**src/rtl/prog_clock_divider.sv**
```systemverilog
// Multi-channel programmable clock divider with glitch-free ratio updates.
// Ratio changes are staged and applied only at period boundaries or on sync_all.
module prog_clock_divider #(
  parameter int NUM_CH      = 2,
  parameter int DIV_W       = 8,
  parameter int DEFAULT_DIV = 2,
  localparam int CH_W = (NUM_CH > 1) ? $clog2(NUM_CH) : 1
) (
  input  logic              clk_in,
  input  logic              rst,
  input  logic              sync_all,
  input  logic              cfg_valid,
  output logic              cfg_ready,
  input  logic [CH_W-1:0]   cfg_ch,
  input  logic [DIV_W-1:0]  cfg_div,
  output logic [NUM_CH-1:0] clk_out,
  output logic [NUM_CH-1:0] tick
);

  localparam logic [DIV_W-1:0] ONE  = DIV_W'(1);
  localparam logic [DIV_W-1:0] TWO  = DIV_W'(2);
  localparam logic [DIV_W-1:0] DEFR = DIV_W'(DEFAULT_DIV);

  logic [NUM_CH-1:0] pend_v;

  // Out-of-range channel indices never match, so they read as ready.
  always_comb begin
    cfg_ready = 1'b1;
    for (int i = 0; i < NUM_CH; i++) begin
      if (cfg_ch == CH_W'(i)) begin
        cfg_ready = !pend_v[i];
      end
    end
  end

  for (genvar g = 0; g < NUM_CH; g++) begin : g_ch
    logic [DIV_W-1:0] cnt_q, cnt_d;
    logic [DIV_W-1:0] r_q, r_d;
    logic [DIV_W-1:0] pr_q, pr_d;
    logic             pend_q, pend_d;
    logic             clk_q, clk_d;
    logic             tick_q, tick_d;
    logic             act;
    logic             wrap;
    logic             bnd;
    logic             wr;
    logic [DIV_W-1:0] inc;
    logic [DIV_W-1:0] half;

    always_comb begin
      act    = (r_q >= TWO);
      wrap   = act && (cnt_q == r_q - ONE);
      bnd    = !act || wrap;
      wr     = cfg_valid && cfg_ready
               && (cfg_ch == CH_W'(g));
      inc    = wrap ? '0 : cnt_q + ONE;
      half   = r_q >> 1;
      cnt_d  = cnt_q;
      r_d    = r_q;
      pr_d   = pr_q;
      pend_d = pend_q;
      clk_d  = 1'b0;
      tick_d = 1'b0;
      if (sync_all) begin
        cnt_d = '0;
        if (pend_q) begin
          r_d    = pr_q;
          pend_d = 1'b0;
        end
      end else if (pend_q && bnd) begin
        // Boundary edge: the old period has just ended low.
        r_d    = pr_q;
        pend_d = 1'b0;
        cnt_d  = '0;
        tick_d = wrap;
      end else if (act) begin
        cnt_d  = inc;
        clk_d  = (inc >= half);
        tick_d = wrap;
      end else begin
        cnt_d = '0;
      end
      if (wr) begin
        pend_d = 1'b1;
        pr_d   = cfg_div;
      end
    end

    always_ff @(posedge clk_in or posedge rst) begin
      if (rst) begin
        cnt_q  <= '0;
        r_q    <= DEFR;
        pr_q   <= DEFR;
        pend_q <= 1'b0;
        clk_q  <= 1'b0;
        tick_q <= 1'b0;
      end else begin
        cnt_q  <= cnt_d;
        r_q    <= r_d;
        pr_q   <= pr_d;
        pend_q <= pend_d;
        clk_q  <= clk_d;
        tick_q <= tick_d;
      end
    end

    assign pend_v[g]  = pend_q;
    assign clk_out[g] = clk_q;
    assign tick[g]    = tick_q;
  end

endmodule

```
**config.mk**
```make
export PLATFORM = ihp-sg13g2
export DESIGN_NAME = prog_clock_divider
export DESIGN_NICKNAME = d
export VERILOG_FILES = /design/src/rtl/prog_clock_divider.sv
export SDC_FILE = /design/constraint.sdc
export NUM_CORES = 1
export LEC_CHECK = 0
export BUFFER_PORTS_ARGS = -buffer_cell sg13g2_buf_1
export CORE_MARGIN = 25
export CORE_UTILIZATION = 56
export DETAILED_ROUTE_END_ITERATION = 10
export PLACE_DENSITY = 0.9
export RECOVER_POWER = 50
export SYNTH_ARGS = -nofsm -noshare
export SYNTH_HDL_FRONTEND = slang
export SYNTH_SLANG_ARGS = --single-unit
```
**constraint.sdc**
```tcl
create_clock -name clk_in -period 1.5 [get_ports clk_in]
set_input_delay 0.075 -clock clk_in [delete_from_list [all_inputs] [get_ports clk_in]]
set_output_delay 0.075 -clock clk_in [all_outputs]
set_load 0.05 [all_outputs]
```
==> results_dict.tcl <==
set metrics [dict create \
    ant_nets 0 \
    ys.flop_type "dfrbpq_1" \
    r2r_start "g_ch[0].r_q[3]" \
    worstSkewPairLatency_ns 0.23 \
    detailedPlacementHpwl_mm 8.11 \
    nNetsFinal 461 \
    maxSlewHeadroom_pct 90.6 \
    wl_per_cell_microns 23.9 \
    maxCapViolations 0 \
    final_cells 448 \
    critPathTopFamily "simple AND/OR/NAND/NOR gates" \
    drt_iter0_drc 345 \
    htree_levels 3 \
    yosys-top-cells-count "54 x dfrbpq_1, 31 x nor2_1, 30 x nand3_1" \
    area.growth.synth_to_final_pct 3.86 \
    drt-total-wl_mm 10.7 \
    core.rowCount 27 \
    syn_area_sq_mm 0.00644 \
    grt.total_usage_pct 6.22 \
    num_vias 3049 \
    yosysWarnings 1 \
    diodes 0 \
    power_leakage_nw 299 \
    cts_tree "built" \
    finalInstanceArea_sq_mm 0.00668 \
    synth_most_common_cell "dfrbpq_1" \
    synth_comb_area_leader "simple AND/OR/NAND/NOR gates" \
    endpoint_kind "flip-flop" \
    pin_count 18 \
    path_clk_slew_ns 0.05 \
    synth_xor_area_share_pct 6.09 \
    nWellTaps 0 \
    crit_path_cell_trace "or2_1, nor4_2, mux2_1, nor2_2, buf_2, nand3b_1, nand4_1" \
    die_h_microns 157 \
    fmax_mhz 713 \
    min_period_ns 1.40 \
    post-route-util_pct 61.5 \
    muxShareOfSynthArea_pct 6.20 \
    grt_pass1_vias 2939 \
    numCtsBuffers 9 \
    cp_slowest_cell "mux2_1" \
    syn_inst 413 \
    grt_max_degree 9 \
    ys_ff_latch 54 \
    start_util_pct 59.2 \
    vdd_drop_max_mv 4.84 \
    placed_area_sq_mm 0.00642 \
    remaining_drc_errors 0 \
    grt-ovfl-total 0 \
    critical_path.max_stage_delay_ns 0.24 \
    grt_pass1_wl_mm 18.0 \
    netlist.area_leader.share_pct 41.1 \
    synthSimpleGateAreaFrac_pct 27.4 \
    cts_sinks 54 \
    cp_num_buf_inv 1 \
    avgSynthCellArea_sq_um 15.6 \
    arrival_ns 1.50 \
    drive_gt1_share_pct 7.37 \
    io_buffers 17 \
    clock_skew_ns 0.00639 \
    fin_crit_sh_pct 93.5 \
    path_max_fanout 7 \
    hp-class "primary input to flip-flop" \
    firstDrtPassIters 4 \
    synth-seq-area-share_pct 41.1 \
    synth_compound_area_share_pct 10.2 \
    slew_violations 0 \
    hold_viol_final 0 \
    syn_nets 426 \
    worstMarginPinSlew_ns 0.237 \
    fillers 545 \
    wl_metal4_microns 649 \
    start_kind "flip-flop" \
    dr_wl_metal3_mm 4.47 \
    power_density_mw_per_mm2 475 \
    worstHoldStart "cfg_div[6]" \
    die_area_sq_mm 0.0247 \
    synth.distinct_cells 36 \
    antenna_found_initial 0 \
    drv_fanout 0 \
    cts-root-buf "buf_4" \
    synth_area_leaders "dfrbpq_1 41%, mux2_1 6.2%, nand3_1 4.2%" \
    core_region_area_sq_mm 0.0109 \
    yosys.area.top_type "dfrbpq_1" \
    setup-violations-final 0 \
    worstSetupPathType "flip-flop to flip-flop" \
    viasPerCell 6.81 \
    wl_metal2_mm 5.59 \
    routabilityCongestion 0.486 \
    cp_data_required_time_ns 1.60 \
    die_x_microns 157 \
    clk_path_buf_depth 2 \
    power.total_mw 3.17 \
    critPathLaunch "g_ch[0].r_q[3]" \
    outcome "finished clean" \
    place_inst 428 \
]
[path summary, 6_finish.rpt]
path	to	slack [ns]	cells past startpoint
setup reg to reg	g_ch[0].r_q[4]	0.1	7
min in group asynchronous	g_ch[1].cnt_q[7]	0.08	2
max in group asynchronous	g_ch[0].r_q[6]	0.88	4
hold reg to reg	g_ch[1].pr_q[1]	0.30	2
setup / recovery	g_ch[0].r_q[4]	0.1	7
hold / removal	g_ch[1].pr_q[6]	0.05	2
[sequential cells by signal, summed over array words and instances, names as in the netlist]
name	flops
g_ch.pend_q	2
g_ch.cnt_q	16
g_ch.clk_q	2
g_ch.tick_q	2
g_ch.r_q	16
g_ch.pr_q	16
[metrics by stage]
| stage | TNS (ns) | worst slack (ns) | hold slack, ns |
|---|---|---|---|
| after floorplan | 0 | 0.105 | 0.147 |
| after global placement | 0 | 0.0906 | 0.239 |
| after detailed placement | -0.0407 | -0.0288 | 0.240 |
| after CTS | 0 | 0.0225 | 0.0381 |
| after global routing | -0.117 | -0.0222 | 0.0336 |
| final | 0 | 0.0968 | 0.0514 |
[placed cells by master, fill, tap and decap left out, types with 3 or more instances in the layout]
| master | count |
|---|---|
| a221oi_1 | 10 |
| xnor2_1 | 14 |
| xor2_1 | 13 |
| nor2_1 | 31 |
| dfrbpq_1 | 52 |
| nand2_1 | 19 |
| nand2b_1 | 7 |
| nor3_1 | 10 |
| buf_4 | 9 |
| nor2b_1 | 9 |
| a22oi_1 | 17 |
| mux2_1 | 22 |
| a21o_1 | 4 |
| a21oi_1 | 10 |
| o21ai_1 | 19 |
| and4_1 | 3 |
| buf_1 | 65 |
| nand3b_1 | 20 |
| inv_1 | 16 |
| nand3_1 | 30 |
| and2_1 | 17 |
| buf_2 | 8 |
| nand4_1 | 16 |
[power by group]
part | switching (mW) | total, mW | internal [mW]
registers | 0.0954 | 2.19 | 2.09
clock network | 0.290 | 0.516 | 0.225
logic | 0.249 | 0.472 | 0.223
[cells by family (layout without fill, tap and decap cells)]
family | after synthesis | count (layout)
xor gates and xnor gates | 27 | 27
and+or+nand+nor | 184 | 184
buffers and inverters | 65 | 100
DFF | 54 | 54
AOI/OAI and AO/OA | 61 | 61
muxes | 22 | 22
[metal layers]
metal   global-route usage (%)  share of wire [%]
Metal3                    8.77                 42
Metal5                       0                  0
Metal4                   0.112                6.1
Metal2                    17.0                 52
[timing repair]
item | CTS | global route
pin swaps | 0 | 5
hold endpoints to repair | 2 | 0
endpoints found under the setup margin | 3 | 28
gates resized for setup | 1 | 15
cloned | 0 | 0
setup buffers | 0 | 8
hold buffers | 1 | 0
[area by class of cell]
class	count	area, sq um	area share (%)
sequential	54	2650	39.6
inverter	15	83.5	1.25
timing repair buffer	74	561	8.39
multi-input combinational	294	3250	48.6
clock buffer	9	131	1.95
clock inverter	2	10.9	0.163
No activity file was read; power rests on OpenSTA's default activity.
